This design was run with a modified .lib file in place of the original IHP SG13G2 PDK's. Gate delays, capacitances and power were changed (see the excerpt below), so these are not the results of the original IHP SG13G2. The PDK's .lef, .gds and wire RC files are unchanged.

$ cat config.mk
export PLATFORM = ihp-sg13g2
export DESIGN_NAME = sram_access_arbiter
export DESIGN_NICKNAME = d
export VERILOG_FILES = /design/src/rtl/sram_arb_pkg.sv /design/src/rtl/rr_priority_select.sv /design/src/rtl/sram_access_arbiter.sv
export SDC_FILE = /design/constraint.sdc
export NUM_CORES = 1
export LEC_CHECK = 0
export BUFFER_PORTS_ARGS = -buffer_cell sg13g2_buf_4
export CAP_MARGIN = 20
export CORE_MARGIN = 20
export CORE_UTILIZATION = 45
export CTS_CLUSTER_DIAMETER = 120
export DETAILED_ROUTE_END_ITERATION = 7
export LIB_FILES = /design/modified/sg13g2_stdcell_typ_1p20V_25C.lib
export PLACE_DENSITY = 0.95
export SLEW_MARGIN = 30
export SYNTH_ARGS = -nofsm -noshare
export SYNTH_HDL_FRONTEND = slang
export SYNTH_SLANG_ARGS = --single-unit
$ cat constraint.sdc
create_clock -name Clock -period 1.6 [get_ports Clock]
set_input_delay 0.32 -clock Clock [delete_from_list [all_inputs] [get_ports Clock]]
set_output_delay 0.32 -clock Clock [all_outputs]
set_load 0.05 [all_outputs]
$ cat src/rtl/sram_arb_pkg.sv
// Shared types and constants for the SRAM access arbiter and related arbiters.
package sram_arb_pkg;

  typedef enum logic [1:0] {
    IDLE    = 2'd0,
    GRANTED = 2'd1,
    DRAIN   = 2'd2
  } sram_arb_state_type;

  // Requester indices and the "nobody owns the port" marker
  localparam logic [1:0] REQ_DECODE = 2'd0;
  localparam logic [1:0] REQ_IDCT   = 2'd1;
  localparam logic [1:0] REQ_UCSC   = 2'd2;
  localparam logic [1:0] NO_OWNER   = 2'd3;

  // Next requester index in round-robin order, wrapping 2 -> 0
  function automatic logic [1:0] next_index(input logic [1:0] idx);
    return (idx >= REQ_UCSC) ? REQ_DECODE : idx + 2'd1;
  endfunction

  // One-hot grant vector for a requester index; NO_OWNER maps to all-zero
  function automatic logic [2:0] grant_onehot(input logic [1:0] idx);
    case (idx)
      REQ_DECODE: return 3'b001;
      REQ_IDCT:   return 3'b010;
      REQ_UCSC:   return 3'b100;
      default:    return 3'b000;
    endcase
  endfunction

endpackage

$ cat src/rtl/rr_priority_select.sv
// Combinational winner picker for three requesters: round-robin starting
// after the last owner, or fixed priority with index 0 highest.
module rr_priority_select
  import sram_arb_pkg::*;
(
  input  logic [2:0] req,
  input  logic [1:0] last,
  input  logic       rr_mode,
  output logic       valid,
  output logic [1:0] index
);

  logic [1:0] cand_first;
  logic [1:0] cand_second;
  logic [1:0] cand_third;

  assign cand_first  = next_index(last);
  assign cand_second = next_index(cand_first);
  assign cand_third  = next_index(cand_second);

  // Pick the winner; later assignments override earlier, so the highest
  // priority candidate is tested last
  always_comb begin
    valid = |req;
    index = NO_OWNER;
    if (rr_mode) begin
      if (req[cand_third])  index = cand_third;
      if (req[cand_second]) index = cand_second;
      if (req[cand_first])  index = cand_first;
    end else begin
      if (req[REQ_UCSC])   index = REQ_UCSC;
      if (req[REQ_IDCT])   index = REQ_IDCT;
      if (req[REQ_DECODE]) index = REQ_DECODE;
    end
  end

endmodule

$ cat src/rtl/sram_access_arbiter.sv
// Request/grant arbiter for the shared external SRAM port. Every ownership
// change passes through a READ_LATENCY-cycle drain with the SRAM port idle so
// in-flight read data is never attributed to the wrong stage.
module sram_access_arbiter
  import sram_arb_pkg::*;
#(
  parameter int READ_LATENCY = 2,
  parameter int MAX_HOLD     = 0,
  parameter int RR_MODE      = 1
) (
  input  logic        Clock,
  input  logic        Resetn,
  input  logic [2:0]  Req,
  input  logic [53:0] Req_address,
  input  logic [47:0] Req_write_data,
  input  logic [2:0]  Req_we_n,
  output logic [2:0]  Grant,
  output logic [1:0]  Owner,
  output logic        Busy,
  output logic [17:0] SRAM_address,
  output logic [15:0] SRAM_write_data,
  output logic        SRAM_we_n
);

  localparam logic [2:0] DRAIN_INIT = 3'(READ_LATENCY - 1);
  localparam logic [7:0] HOLD_LIMIT = 8'(MAX_HOLD);
  localparam logic       RR_EN      = (RR_MODE != 0);

  sram_arb_state_type state_reg;
  logic [1:0]         rr_ptr_reg;
  logic [7:0]         hold_cnt_reg;
  logic [2:0]         drain_cnt_reg;

  logic               sel_valid;
  logic [1:0]         sel_index;
  logic               owner_req;
  logic               preempt;

  // Per-requester bundles; slot 3 holds the idle values so Owner = NO_OWNER
  // indexes a safe entry
  logic [17:0] addr_arr [4];
  logic [15:0] data_arr [4];
  logic        we_arr   [4];

  for (genvar gi = 0; gi < 4; gi++) begin : g_bundle
    if (gi < 3) begin : g_req
      assign addr_arr[gi] = Req_address[gi*18 +: 18];
      assign data_arr[gi] = Req_write_data[gi*16 +: 16];
      assign we_arr[gi]   = Req_we_n[gi];
    end else begin : g_idle
      assign addr_arr[gi] = '0;
      assign data_arr[gi] = '0;
      assign we_arr[gi]   = 1'b1;
    end
  end

  rr_priority_select u_select (
    .req     (Req),
    .last    (rr_ptr_reg),
    .rr_mode (RR_EN),
    .valid   (sel_valid),
    .index   (sel_index)
  );

  assign owner_req = |(Req & Grant);
  assign preempt   = (MAX_HOLD != 0) && (hold_cnt_reg == HOLD_LIMIT) && (|(Req & ~Grant));

  // Arbitration FSM with registered Grant/Owner/Busy and the hold/drain counters
  always_ff @(posedge Clock or negedge Resetn) begin
    if (!Resetn) begin
      state_reg     <= IDLE;
      Grant         <= 3'b000;
      Owner         <= NO_OWNER;
      Busy          <= 1'b0;
      rr_ptr_reg    <= REQ_UCSC;
      hold_cnt_reg  <= 8'd0;
      drain_cnt_reg <= 3'd0;
    end else begin
      case (state_reg)
        IDLE: begin
          if (sel_valid) begin
            state_reg    <= GRANTED;
            Grant        <= grant_onehot(sel_index);
            Owner        <= sel_index;
            Busy         <= 1'b1;
            hold_cnt_reg <= 8'd1;
          end
        end
        GRANTED: begin
          if (!owner_req || preempt) begin
            state_reg     <= DRAIN;
            Grant         <= 3'b000;
            Owner         <= NO_OWNER;
            rr_ptr_reg    <= Owner;
            drain_cnt_reg <= DRAIN_INIT;
          end else if (hold_cnt_reg != 8'hFF) begin
            hold_cnt_reg <= hold_cnt_reg + 8'd1;
          end
        end
        DRAIN: begin
          if (drain_cnt_reg != 3'd0) begin
            drain_cnt_reg <= drain_cnt_reg - 3'd1;
          end else if (sel_valid) begin
            state_reg    <= GRANTED;
            Grant        <= grant_onehot(sel_index);
            Owner        <= sel_index;
            hold_cnt_reg <= 8'd1;
          end else begin
            state_reg <= IDLE;
            Busy      <= 1'b0;
          end
        end
        default: begin
          state_reg <= IDLE;
          Grant     <= 3'b000;
          Owner     <= NO_OWNER;
          Busy      <= 1'b0;
        end
      endcase
    end
  end

  // Route the owner's bundle to the SRAM only while granted; idle values otherwise
  always_comb begin
    SRAM_address    = '0;
    SRAM_write_data = '0;
    SRAM_we_n       = 1'b1;
    if (state_reg == GRANTED) begin
      SRAM_address    = addr_arr[Owner];
      SRAM_write_data = data_arr[Owner];
      SRAM_we_n       = we_arr[Owner];
    end
  end

  // Grant must never select more than one requester
  always @(posedge Clock) begin
    if (Resetn) begin
      assert ($onehot0(Grant));
    end
  end

endmodule
$ cat ihp-sg13g2_excerpts/config.mk
# From ihp-sg13g2/config.mk (excerpt)
# A value set with ?= is a default, which the design's own settings replace.
export DONT_USE_CELLS += \
sg13g2_lgcp_1 \
sg13g2_sighold \
sg13g2_slgcp_1 \
sg13g2_dfrbp_2
export CORE_MARGIN ?= 17.5
export PLACE_DENSITY ?= 0.65
export MIN_ROUTING_LAYER    ?= Metal2
export MAX_ROUTING_LAYER    ?= Metal5
$ cat ihp-sg13g2_excerpts/tech.lef
# From ihp-sg13g2/lef/sg13g2_tech.lef (excerpt)
LAYER Metal2
  TYPE ROUTING ;
  DIRECTION VERTICAL ;
  PITCH 0.48 ;
  WIDTH 0.20 ;
END Metal2
LAYER Metal3
  TYPE ROUTING ;
  DIRECTION HORIZONTAL ;
  PITCH 0.42 ;
  WIDTH 0.20 ;
END Metal3
LAYER Metal4
  TYPE ROUTING ;
  DIRECTION VERTICAL ;
  PITCH 0.48 ;
  WIDTH 0.20 ;
END Metal4
LAYER Metal5
  TYPE ROUTING ;
  DIRECTION HORIZONTAL ;
  PITCH 0.42 ;
  WIDTH 0.20 ;
END Metal5
# From ihp-sg13g2/lef/sg13g2_stdcell.lef (excerpt)
SITE CoreSite
  CLASS CORE ;
  SIZE 0.48 BY 3.78 ;
END CoreSite
$ cat ihp-sg13g2_excerpts/setRC.tcl
# From ihp-sg13g2/setRC.tcl (excerpt)
# Resistance in kohm and capacitance in pF, per um of wire. Final timing uses extracted values instead.
set_layer_rc -layer Metal2 -resistance 2.53519E-03 -capacitance 1.69121E-04
set_layer_rc -layer Metal3 -resistance 1.54329E-03 -capacitance 1.82832E-04
set_layer_rc -layer Metal4 -resistance 6.31424E-04 -capacitance 1.66454E-04
set_layer_rc -layer Metal5 -resistance 6.84051E-04 -capacitance 8.57431E-05
set_wire_rc -signal -resistance 2.07259E-03 -capacitance 1.73072E-04
set_wire_rc -clock -resistance 2.48603E-03 -capacitance 1.44812E-04
$ cat ihp-sg13g2_excerpts/modified/cells.lib
/* Modified .lib (not the original IHP SG13G2 values) */
/* An excerpt, not the whole library; the values are the modified ones that the flow read. It holds,
   for a selection of cell families, the type with the most instances after synthesis of run 1. It
   also covers part of the worst setup path after synthesis of run 1. Some of that path's arcs have
   their delay table, with only the index points near the path's slews and loads. Of an arc's
   conditions, only those that set its delay on the path are kept. Further tables are examples, with
   their first few index points only. Everything else is left out. */
/* /design/modified/sg13g2_stdcell_typ_1p20V_25C.lib (modified) */
library (sg13g2_stdcell_typ_1p20V_25C) {
  delay_model : table_lookup;
  capacitive_load_unit (1,pf);
  leakage_power_unit : "1pW";
  time_unit : "1ns";
  voltage_unit : "1V";
  nom_voltage : 1.2;
  power_lut_template (POWER_7x7ds1) {
    variable_1 : input_transition_time;
    variable_2 : total_output_net_capacitance;
  }
  lu_table_template (TIMING_DELAY_7x7ds1) {
    variable_1 : input_net_transition;
    variable_2 : total_output_net_capacitance;
  }
  power_lut_template (passive_POWER_7x1ds1) {
    variable_1 : input_transition_time;
  }
  cell (sg13g2_a22oi_1) {
    area : 10.8486;
    cell_leakage_power : 183.302;
    pin (Y) {
      direction : "output";
      function : "!((A1*A2)+(B1*B2))";
      timing () {
        related_pin : "A2";
        timing_sense : negative_unate;
        timing_type : combinational;
        when : "(A1 * B1)";
        cell_fall (TIMING_DELAY_7x7ds1) {
          index_1 ("0.0186, 0.0966, 0.174");
          index_2 ("0.001, 0.0234");
          values ( \
            "0.0512852, 0.151953", \
            "0.0832854, 0.191525", \
            "0.105056, 0.226145" \
          );
        }
      }
      internal_power () {
        related_pin : "B2";
        rise_power (POWER_7x7ds1) {
          index_1 ("0.0186, 0.0966, 0.174");
          index_2 ("0.001, 0.0234, 0.039");
          values ( \
            "0.00335219, 0.00366873, 0.00365345", \
            "0.00300915, 0.00337582, 0.00345408", \
            "0.00307704, 0.00335067, 0.00333962" \
          );
        }
      }
    }
    pin (A1) {
      direction : "input";
      capacitance : 0.00350708;
    }
    pin (A2) {
      direction : "input";
      capacitance : 0.00349813;
    }
    pin (B1) {
      direction : "input";
      capacitance : 0.00343279;
    }
    pin (B2) {
      direction : "input";
      capacitance : 0.00340739;
    }
  }
  cell (sg13g2_and2_1) {
    area : 9.072;
    cell_leakage_power : 216.048;
    pin (X) {
      direction : "output";
      function : "(A*B)";
      timing () {
        related_pin : "A";
        timing_sense : positive_unate;
        timing_type : combinational;
        cell_rise (TIMING_DELAY_7x7ds1) {
          index_1 ("0.0186, 0.0966, 0.174");
          index_2 ("0.001, 0.0234, 0.039");
          values ( \
            "0.0742532, 0.151292, 0.200239", \
            "0.110306, 0.188434, 0.237297", \
            "0.133964, 0.213018, 0.262134" \
          );
        }
      }
    }
    pin (A) {
      direction : "input";
      capacitance : 0.0029748;
    }
    pin (B) {
      direction : "input";
      capacitance : 0.00296726;
    }
  }
  cell (sg13g2_buf_1) {
    area : 7.2576;
    cell_leakage_power : 185.333;
    pin (X) {
      direction : "output";
      function : "A";
    }
    pin (A) {
      direction : "input";
      capacitance : 0.00187861;
    }
  }
  cell (sg13g2_buf_8) {
    area : 23.5872;
    pin (X) {
      direction : "output";
      function : "A";
      timing () {
        related_pin : "A";
        timing_sense : positive_unate;
        timing_type : combinational;
        cell_rise (TIMING_DELAY_7x7ds1) {
          index_1 ("0.0186, 0.0966, 0.174, 0.3294");
          index_2 ("0.001, 0.1872");
          values ( \
            "0.0435789, 0.100395", \
            "0.0730692, 0.130802", \
            "0.0922553, 0.15152", \
            "0.119998, 0.182744" \
          );
        }
      }
    }
    pin (A) {
      direction : "input";
      capacitance : 0.0071096;
    }
  }
  cell (sg13g2_dfrbpq_1) {
    area : 48.9888;
    cell_leakage_power : 730.038;
    pin (Q) {
      direction : "output";
      function : "IQ";
      timing () {
        related_pin : "CLK";
        timing_sense : non_unate;
        timing_type : rising_edge;
        cell_rise (TIMING_DELAY_7x7ds1) {
          index_1 ("0.0186, 0.0966, 0.174");
          index_2 ("0.001, 0.0234");
          values ( \
            "0.131302, 0.186107", \
            "0.162862, 0.21815", \
            "0.184424, 0.23961" \
          );
        }
      }
    }
    pin (CLK) {
      direction : "input";
      capacitance : 0.00235423;
      internal_power () {
        rise_power (passive_POWER_7x1ds1) {
          index_1 ("0.0186, 0.0966, 0.174");
          values ( \
            "0.0190005, 0.0183361, 0.0183815" \
          );
        }
      }
    }
    pin (D) {
      direction : "input";
      capacitance : 0.00120668;
    }
    pin (RESET_B) {
      direction : "input";
      capacitance : 0.00432366;
    }
    ff (IQ,IQN) {
      clear : "RESET_B'";
      clocked_on : "CLK";
      next_state : "D";
    }
  }
  cell (sg13g2_inv_1) {
    area : 5.4432;
    cell_leakage_power : 70.5636;
    pin (Y) {
      direction : "output";
      function : "!(A)";
    }
    pin (A) {
      direction : "input";
      capacitance : 0.00289612;
    }
  }
  cell (sg13g2_inv_8) {
    area : 18.144;
    pin (Y) {
      direction : "output";
      function : "!(A)";
      timing () {
        related_pin : "A";
        timing_sense : negative_unate;
        timing_type : combinational;
        cell_fall (TIMING_DELAY_7x7ds1) {
          index_1 ("0.0186, 0.0966");
          index_2 ("0.001, 0.1872");
          values ( \
            "0.0235869, 0.107025", \
            "0.0460055, 0.174471" \
          );
        }
      }
    }
    pin (A) {
      direction : "input";
      capacitance : 0.0226752;
    }
  }
  cell (sg13g2_mux2_1) {
    area : 18.144;
    cell_leakage_power : 485.288;
    pin (X) {
      direction : "output";
      function : "(!S*A0)+(S*A1)";
      timing () {
        related_pin : "A0";
        timing_sense : positive_unate;
        timing_type : combinational;
        cell_rise (TIMING_DELAY_7x7ds1) {
          index_1 ("0.0186, 0.0966");
          index_2 ("0.001, 0.0234, 0.039");
          values ( \
            "0.104979, 0.198819, 0.257803", \
            "0.152169, 0.246451, 0.305563" \
          );
        }
      }
      internal_power () {
        related_pin : "S";
        rise_power (POWER_7x7ds1) {
          index_1 ("0.0186, 0.0966, 0.174");
          index_2 ("0.001, 0.0234");
          values ( \
            "0.0111644, 0.0116326", \
            "0.0110521, 0.0114965", \
            "0.0110137, 0.011371" \
          );
        }
      }
    }
    pin (A0) {
      direction : "input";
      capacitance : 0.0025303;
    }
    pin (A1) {
      direction : "input";
      capacitance : 0.002625;
    }
    pin (S) {
      direction : "input";
      capacitance : 0.00459578;
    }
  }
  cell (sg13g2_nand2b_1) {
    area : 9.072;
    cell_leakage_power : 249.519;
    pin (Y) {
      direction : "output";
      function : "!(!A_N*B)";
      timing () {
        related_pin : "A_N";
        timing_sense : positive_unate;
        timing_type : combinational;
        cell_rise (TIMING_DELAY_7x7ds1) {
          index_1 ("0.0186, 0.0966, 0.174");
          index_2 ("0.001, 0.0234, 0.039");
          values ( \
            "0.0500063, 0.11286, 0.154641", \
            "0.0820235, 0.145426, 0.187385", \
            "0.102216, 0.166198, 0.208092" \
          );
        }
      }
    }
    pin (A_N) {
      direction : "input";
      capacitance : 0.00199554;
    }
    pin (B) {
      direction : "input";
      capacitance : 0.00269258;
    }
  }
  cell (sg13g2_nor2_1) {
    area : 7.2576;
    cell_leakage_power : 91.2159;
    pin (Y) {
      direction : "output";
      function : "!(A+B)";
      timing () {
        related_pin : "B";
        timing_sense : negative_unate;
        timing_type : combinational;
        cell_rise (TIMING_DELAY_7x7ds1) {
          index_1 ("0.0186, 0.0966");
          index_2 ("0.039, 0.0648");
          values ( \
            "0.278615, 0.438678", \
            "0.316851, 0.477531" \
          );
        }
      }
    }
    pin (A) {
      direction : "input";
      capacitance : 0.0031319;
    }
    pin (B) {
      direction : "input";
      capacitance : 0.00300663;
    }
  }
  cell (sg13g2_nor2_2) {
    area : 10.8864;
    pin (Y) {
      direction : "output";
      function : "!(A+B)";
      timing () {
        related_pin : "B";
        timing_sense : negative_unate;
        timing_type : combinational;
        cell_rise (TIMING_DELAY_7x7ds1) {
          index_1 ("0.0186, 0.0966");
          index_2 ("0.039, 0.0648");
          values ( \
            "0.156573, 0.237342", \
            "0.194319, 0.275654" \
          );
        }
      }
    }
    pin (A) {
      direction : "input";
      capacitance : 0.00597742;
    }
    pin (B) {
      direction : "input";
      capacitance : 0.00577245;
    }
  }
  cell (sg13g2_o21ai_1) {
    area : 9.072;
    cell_leakage_power : 157.034;
    pin (Y) {
      direction : "output";
      function : "!((A1+A2)*B1)";
      timing () {
        related_pin : "A1";
        timing_sense : negative_unate;
        timing_type : combinational;
        cell_rise (TIMING_DELAY_7x7ds1) {
          index_1 ("0.0186, 0.0966");
          index_2 ("0.001, 0.0234");
          values ( \
            "0.0655047, 0.219154", \
            "0.0934413, 0.250911" \
          );
        }
      }
    }
    pin (A1) {
      direction : "input";
      capacitance : 0.00394471;
    }
    pin (A2) {
      direction : "input";
      capacitance : 0.0039085;
    }
    pin (B1) {
      direction : "input";
      capacitance : 0.00375527;
    }
  }
  cell (sg13g2_or2_1) {
    area : 9.072;
    cell_leakage_power : 171.194;
    pin (X) {
      direction : "output";
      function : "(A+B)";
      timing () {
        related_pin : "A";
        timing_sense : positive_unate;
        timing_type : combinational;
        cell_rise (TIMING_DELAY_7x7ds1) {
          index_1 ("0.0186, 0.0966");
          index_2 ("0.001, 0.0234");
          values ( \
            "0.0434024, 0.0942026", \
            "0.0720184, 0.123222" \
          );
        }
      }
    }
    pin (A) {
      direction : "input";
      capacitance : 0.00214781;
    }
    pin (B) {
      direction : "input";
      capacitance : 0.00199849;
    }
  }
}
# results with the modified .lib
## Cells and area after synthesis of run 1, for the excerpt's cell types

Instances and area:

| cell | count | area of all instances (um^2) |
|---|---|---|
| nor2_1 | 39 | 283.0 |
| a22oi_1 | 38 | 412.2 |
| mux2_1 | 35 | 635.0 |
| dfrbpq_1 | 13 | 636.9 |
| buf_1 | 8 | 58.1 |
| nand2b_1 | 7 | 63.5 |
| inv_1 | 7 | 38.1 |
| buf_8 | 5 | 117.9 |
| o21ai_1 | 5 | 45.4 |
| or2_1 | 5 | 45.4 |
| and2_1 | 2 | 18.1 |
| inv_8 | 1 | 18.1 |
| nor2_2 | 1 | 10.9 |
| types not in the excerpt (13) | 33 | 362.9 |
| all cells | 199 | 2,745.6 |

## Worst setup path after synthesis of run 1, arc by arc

OpenSTA, ideal clock, no wires.

| start of the path | value |
|---|---|
| path type | register -> output |
| launch clock arrival | 0.0000 ns |

Arc by arc:

| cell | timing arc | edge in and out | input slew (ns) | load capacitance (pF) | cell delay (ns) |
|---|---|---|---|---|---|
| dfrbpq_1 | CLK to Q | rise to rise | 0.0000 | 0.0072 | 0.1390 |
| buf_8 | A to X | rise to rise | 0.0345 | 0.0605 | 0.0678 |
| inv_8 | A to Y | rise to fall | 0.0341 | 0.0629 | 0.0588 |
| nor2_2 | B to Y | fall to rise | 0.0480 | 0.0395 | 0.1722 |
| buf_8 | A to X | rise to rise | 0.1934 | 0.0356 | 0.1068 |
| a22oi_1 | A2 to Y | rise to fall | 0.0303 | 0.0029 | 0.0648 |
| nor2_1 | B to Y | fall to rise | 0.0667 | 0.0500 | 0.3706 |

| at the end point | value |
|---|---|
| data arrival time | 0.9800 ns |
| data required time | 1.2800 ns |
| slack | 0.3000 ns |

# results with the modified .lib
==> results.ini, run 1 <==
[outcome]
status=completed

[final_layout]
final_nets=471
num_antenna_cells=0
drive_above_1_share=0.439
final_util=0.880
area_delta_synth_final_pct=79.0

[min_path]
min_to=Busy
whs_path_depth=2
hp-start=Busy
hold_path.class=reg2reg

[worst_setup_path]
cp.arrival_ps=1150
critPathLaunchType=flop
regToRegSetupSlack_ps=680
crit_path_end_kind=output port
worstReg2RegStart=state_reg[1]
r2r_cells=5
crit_required_ps=1280
crit_type=reg2out
r2r-end=drain_cnt_reg[1]
path_max_fanout=7

[routing]
first_pass_iters=4
drtIter0Drc=141
detail_route.wl_per_cell_um=31.3
drc=0
viasPerCell=5.89
ant_nets=0
vias=2121
routed_wirelength_um=11300

[floorplan]
ioPinCount=151
die_y_um=118
fp.coreArea_mm2=0.00558
taps=0
rows=19
die_x_um=118
dieArea_mm2=0.0140
start_util=0.492

[synth]
synthesis.instances=199
yosysSeqAreaShare=0.232
yosysWarnings=1
mappedNetlistArea_mm2=0.00275
synth_cell_types=26
synth_top_cell_area_share=0.232
syn-num-nets=309
yosysTopAreaCell=dfrbpq_1
synth_area_leaders=dfrbpq_1 23%, mux2_1 23%, a22oi_1 15%
ys_ff_latch=13
ys.flop_type=dfrbpq_1
postSynthAreaPerCell_um2=13.8

[place]
routabilityCongestion=0.610
dp_hpwl_um=10200
io_buffers=150

[cts]
cts_sinks=13
cts_tree=built
clk_path_buf_depth=2
clk_pin_slew_ps=30
cts_inserted_buffers=3
clockRootBuffer=buf_4
insertion_delay_ps=130
cts_setup_buffers=0
cts.repair.resized=0
cts_hold_buf=0
h-tree-depth=1

[global_route]
first_global_vias=2050
gr-usage-metal4=0.00273
use_metal2=0.288
grt_max_degree=9
grtUsagemetal3=0.161
antenna_found_initial=0
grt-busiest-layer=Metal2
track_usage=0.109
overflow=0
grt_pass1_wl_um=16400

[pwr]
cellLeakagePower_nw=166
p_seq_frac=0.297
clkPwrFrac=0.039
powerDensity_mw_per_mm2=783
p_sw_frac=0.386
p_int_mw=2.36
power_switching_mw=1.49
ir_drop_mv=4.66
comb_power_share=0.664
power_mw=3.85

[timing]
setup_viol=0
rsz0062_at_grt=no
tightest_slew_ps=256
drv_fanout=0
clock.fmax_mhz=678
finalMaxSlewViolations=0
min_period_ps=1470
hold_violations=0
skew_ps=1.93
slew_headroom=0.898
post-route-period-util=0.922
fin_tns_setup_ps=0

[job]
cap_viol_max_count=0

## metrics by stage
step           instances  hold slack (ps)  instance area (um2)  setup WS [ps]
2_1_floorplan        199              240                 2750            300
4_1_cts              360              260                 4920            130
6_report             360              262                 4920            125
5_1_grt              360              274                 4920           68.5
3_5_place_dp         356              250                 4860            279
3_3_place_gp         356              246                 4860            337
## placed cells by master (no fill, tap or decap), types with 3 or more instances in the layout
master      n
or3_1       3
nor3_1      3
a21oi_1     3
nand2b_1    7
a22oi_1    38
buf_1      24
a21o_1      6
dfrbpq_1   13
mux2_1     35
buf_4     153
o21ai_1     5
nand2_1     5
nor2_1     39
inv_1       7
or2_1       5
## cell families (layout without fill, tap and decap cells)
group,count (synthesis),count (layout),synth area share
muxes,35,35,0.231
buffers and inverters,26,187,0.109
AOI/OAI and AO/OA,53,53,0.210
and+or+nand+nor,72,72,0.218
DFF,13,13,0.232
## critical path, stage by stage (launching register included)
cell and delay [ps]:
dfrbpq_1 240, buf_2 140, buf_1 140, mux2_1 260, a22oi_1 110, nor2_1 60
buf_4 90
## area by class of cell
type | instances | area [um2]
multi-input cells | 160 | 1810
clock buffers | 4 | 52.6
inverters | 8 | 56.2
fillers | 193 | 668
repair buffers | 175 | 2360
flip-flops and latches | 13 | 637
## cells in the mapped netlist, types with 2 or more instances
library cell and instances:
buf_8 5, a21oi_1 3, nand3_1 2, nor3_1 3, or2_1 5, nand2b_1 7
buf_4 4, and2_1 2, nor2_1 39, inv_1 7, o21ai_1 5, buf_1 8
mux2_1 35, nor2b_1 2, a21o_1 6, nand2_1 5, or3_1 3, dfrbpq_1 13
a22oi_1 38
## worst max path at each step
stage	depth (start not counted)	startpoint	end
floorplan	6	Owner[1]	SRAM_write_data[3]
detailed placement	6	Owner[1]	SRAM_address[10]
global placement	6	Owner[1]	SRAM_address[1]
CTS	6	Owner[1]	SRAM_address[10]
global route	6	Owner[1]	SRAM_address[10]
finish	6	Owner[1]	SRAM_address[10]
## power by group through the flow
stage / Clock [mW] / Sequential (mW) / Combinational (mW)
after global placement: 0 / 1.14 / 2.48
final: 0.151 / 1.14 / 2.55
after CTS: 0.152 / 1.14 / 2.55
after global routing: 0.160 / 1.16 / 2.69
after detailed placement: 0 / 1.15 / 2.55
after floorplan: 0 / 1.18 / 1.81
## per-layer routing
metal	vias to the layer above	routed length, um	share of wire
Metal1	1047	-	-
Metal2	983	5640	0.50
Metal3	91	4890	0.43
Metal4	0	720	0.064
Metal5	-	0	0
Power figures use the tool's default switching activity.
==> inputs of run 2 (changes only) <==
- REMOVE_ABC_BUFFERS: unset -> 1
# results with the modified .lib
==> results.ini, run 2 (synthesized netlist as in run 1, its figures left out) <==
[global_route]
grt_max_degree=9
overflow=0
track_usage=0.112
grt_pass1_wl_um=16800
antenna_found_initial=0
first_global_vias=2081

[final_layout]
drive_above_1_share=0.441
seq_area_um2=637
final_util=0.885
num_antenna_cells=0
final_cell_mix=153 x buf_4, 39 x nor2_1, 38 x a22oi_1
final_area_mm2=0.00494
area_delta_synth_final_pct=79.9
nFillCells=177
multi_input_area_mm2=0.00181
final_nets=474
final_common_cell=buf_4

[cts]
clk_path_buf_depth=2
clockRootBuffer=buf_4
cts_setup_buffers=0
cts_hold_buf=0
cts_tree=built
cts_inserted_buffers=3
h-tree-depth=1
insertion_delay_ps=130
cts.repair.resized=0
cts_sinks=13
clk_pin_slew_ps=40

[routing]
detail_route.wl_per_cell_um=31.6
routed-wl-metal3_um=4650
routed_wirelength_um=11500
ant_nets=0
metal4WireLength_um=332
viasPerCell=5.88
vias=2133
drtIter0Drc=122
metal2_length_um=6500
first_pass_iters=4
drc=0

[timing]
setup_viol=0
slew_headroom=0.890
skew_ps=0.387
drv_fanout=0
hold_violations=0
finalMaxSlewViolations=0
rsz0062_at_grt=no
clock.fmax_mhz=662
min_period_ps=1510
fin_tns_setup_ps=0
tightest_slew_ps=275
post-route-period-util=0.944

[floorplan]
taps=0
fp.coreArea_mm2=0.00558
rows=19
dieArea_mm2=0.0140
die_y_um=118
ioPinCount=151
start_util=0.492
die_x_um=118

[place]
routabilityCongestion=0.668
io_buffers=150
dp_hpwl_um=10200
placed_area_mm2=0.00489

[worst_setup_path]
r2r_cells=5
crit_required_ps=1280
crit_type=reg2out
crit_path_end_kind=output port
cp.arrival_ps=1190
critPathLaunchType=flop
path_max_fanout=7

[outcome]
status=completed

[min_path]
hold_path.class=reg2reg
whs_path_depth=1

[pwr]
cellLeakagePower_nw=168
powerDensity_mw_per_mm2=790
power_mw=3.90
ir_drop_mv=11.4

[job]
cap_viol_max_count=0

[run 2: through the flow]
stage | worst slack [ps] | hold slack, ps | cells
after floorplan | -559 | 240 | 181
after global placement | 343 | 244 | 359
after detailed placement | 255 | 249 | 359
after CTS | 99.5 | 265 | 363
after global routing | 33.0 | 273 | 363
final | 90.0 | 266 | 363
[run 2: cell type report]
class / instances / area share
repair buffers: 178 / 0.483
multi-input cells: 160 / 0.366
flip-flops and latches: 13 / 0.129
inverters: 8 / 0.0114
clock buffers: 4 / 0.0106
[run 2: worst max-delay path: stages, from the launching register on]
cell and delay, ps:
dfrbpq_1 260, buf_2 140, buf_1 130, mux2_1 260, a22oi_1 120, nor2_1 70
buf_4 90
[run 2: final timing paths]
path	from	end	slack (ps)
max in group asynchronous	Resetn	rr_ptr_reg[0]	970
worst max-delay path	Owner[1]	SRAM_address[10]	90
worst min-delay path	drain_cnt_reg[2]	drain_cnt_reg[2]	270
worst min register to register	drain_cnt_reg[2]	drain_cnt_reg[2]	270
min in group asynchronous	Resetn	Grant[2]	330
worst max register to register	state_reg[1]	drain_cnt_reg[1]	680
[run 2: per-layer routing]
metal / global-route usage / part of all wire / vias up
Metal2: 0.315 / 0.57 / 1003
Metal4: 0 / 0.029 / 0
Metal3: 0.153 / 0.40 / 72
Metal1: - / - / 1058
Metal5: 0 / 0 / -
[run 2: power breakdown]
group | internal, mW | total, mW | switching (mW)
sequential | 1.06 | 1.15 | 0.0878
clock | 0.0900 | 0.157 | 0.0669
combinational | 1.22 | 2.59 | 1.37
total | 2.38 | 3.90 | 1.53
==> inputs of run 3 (changes only) <==
- clock period: 1.6 -> 1.92 ns (I/O delays scaled with it)
# results with the modified .lib
==> results.ini, run 3 (synthesized netlist as in run 1, its figures left out) <==
[outcome]
status=completed

[pwr]
cellLeakagePower_nw=167
ir_drop_mv=6.51
powerDensity_mw_per_mm2=655

[routing]
detail_route.wl_per_cell_um=32.3
viasPerCell=5.76
drtIter0Drc=98
ant_nets=0
routed_wirelength_um=11600
drc=0
vias=2067
first_pass_iters=4

[global_route]
grtUsagemetal3=0.156
first_global_vias=2122
grt_max_degree=9
grt_pass1_wl_um=16700
use_metal2=0.312
grt-busiest-layer=Metal2
antenna_found_initial=0
gr-usage-metal4=0.00375
overflow=0
track_usage=0.113

[cts]
clockRootBuffer=buf_4
h-tree-depth=1
cts_inserted_buffers=3
insertion_delay_ps=130
cts_hold_buf=0
cts.repair.resized=0
cts_tree=built
cts_sinks=13
cts_setup_buffers=0
clk_pin_slew_ps=30
clk_path_buf_depth=2

[place]
dp.cells=355
dp_hpwl_um=10400
pre_cts_ws_ps=393
io_buffers=150
routabilityCongestion=0.678

[floorplan]
dieArea_mm2=0.0140
start_util=0.492
die_x_um=118
ioPinCount=151
rows=19
fp.coreArea_mm2=0.00558
die_y_um=118
taps=0

[final_layout]
nFillCells=197
seq_area_um2=637
final_util=0.879
area_delta_synth_final_pct=78.7
multi_input_area_mm2=0.00181
final_common_cell=buf_4
final_cells=359
drive_above_1_share=0.437
num_antenna_cells=0
final_nets=470
final_cell_mix=153 x buf_4, 39 x nor2_1, 38 x a22oi_1

[timing]
final.setup.worst_slack_ps=238
hold_violations=0
skew_ps=1.18
slew_headroom=0.839
drv_fanout=0
clock.fmax_mhz=594
post-route-period-util=0.876
rsz0062_at_grt=no
fin_tns_setup_ps=0
finalMaxSlewViolations=0
setup_viol=0
min_period_ps=1680
tightest_slew_ps=403

[worst_setup_path]
path_max_fanout=8
crit_type=reg2out
crit_path_frequent_cell=buf_1
crit_required_ps=1540
slowest_stage=dfrbpq_1
critPathLaunchType=flop
cp.arrival_ps=1300
crit_chain=inv_8 -> nor2_2 -> buf_1 -> buf_1 -> a22oi_1 -> nor2_1 -> buf_4
crit_path_end_kind=output port
max_stage_delay_ps=280

[job]
cap_viol_max_count=0

[min_path]
hold_path.class=reg2reg

[run 3: cell types whose count changed in the layout (fill, tap and decap cells not counted), sizes merged]
cell / previous run / this run
buf: 182 / 178
[run 3: final timing paths]
kind / from / endpoint / slack [ps] / cells past startpoint
worst max-delay path: Owner[1] / SRAM_write_data[3] / 240 / 7
worst min-delay path: drain_cnt_reg[2] / drain_cnt_reg[2] / 260 / 1
worst max register to register: state_reg[1] / Owner[1] / 870 / 5
worst min register to register: drain_cnt_reg[2] / drain_cnt_reg[2] / 260 / 1
max in group asynchronous: Resetn / Owner[1] / 1230 / 3
min in group asynchronous: Resetn / Grant[1] / 400 / 1
[run 3: layer usage]
layer   routed length, um  vias to the layer above  share of wire
Metal5                  0                        -              0
Metal4                238                        0          0.021
Metal3               4720                       44           0.41
Metal2               6640                      976           0.57
Metal1                  -                     1047              -
[run 3: critical path: cells and delay by family (launching register included)]
family / cells / cell delay, ps
compound gates: 1 / 100
simple gates: 2 / 250
flops: 1 / 280
buf+inv: 4 / 520
[run 3: through the flow]
step                cell area, um2  hold slack [ps]  power [mW]
floorplan                     2500              240        2.32
global placement              4860              247        3.02
detailed placement            4860              253        3.08
CTS                           4910              260        3.20
global route                  4910              266        3.34
finish                        4910              260        3.21
[run 3: layout make-up]
type,instances,share of cell area
multi-input combinational,160,0.369
timing repair buffer,174,0.479
clock buffer,4,0.0107
sequential,13,0.130
inverter,8,0.0115
[run 3: where the power goes]
| part | internal [mW] | switching [mW] |
|---|---|---|
| combinational | 0.997 | 1.12 |
| sequential | 0.888 | 0.0795 |
| clock | 0.0750 | 0.0546 |
| total | 1.96 | 1.25 |
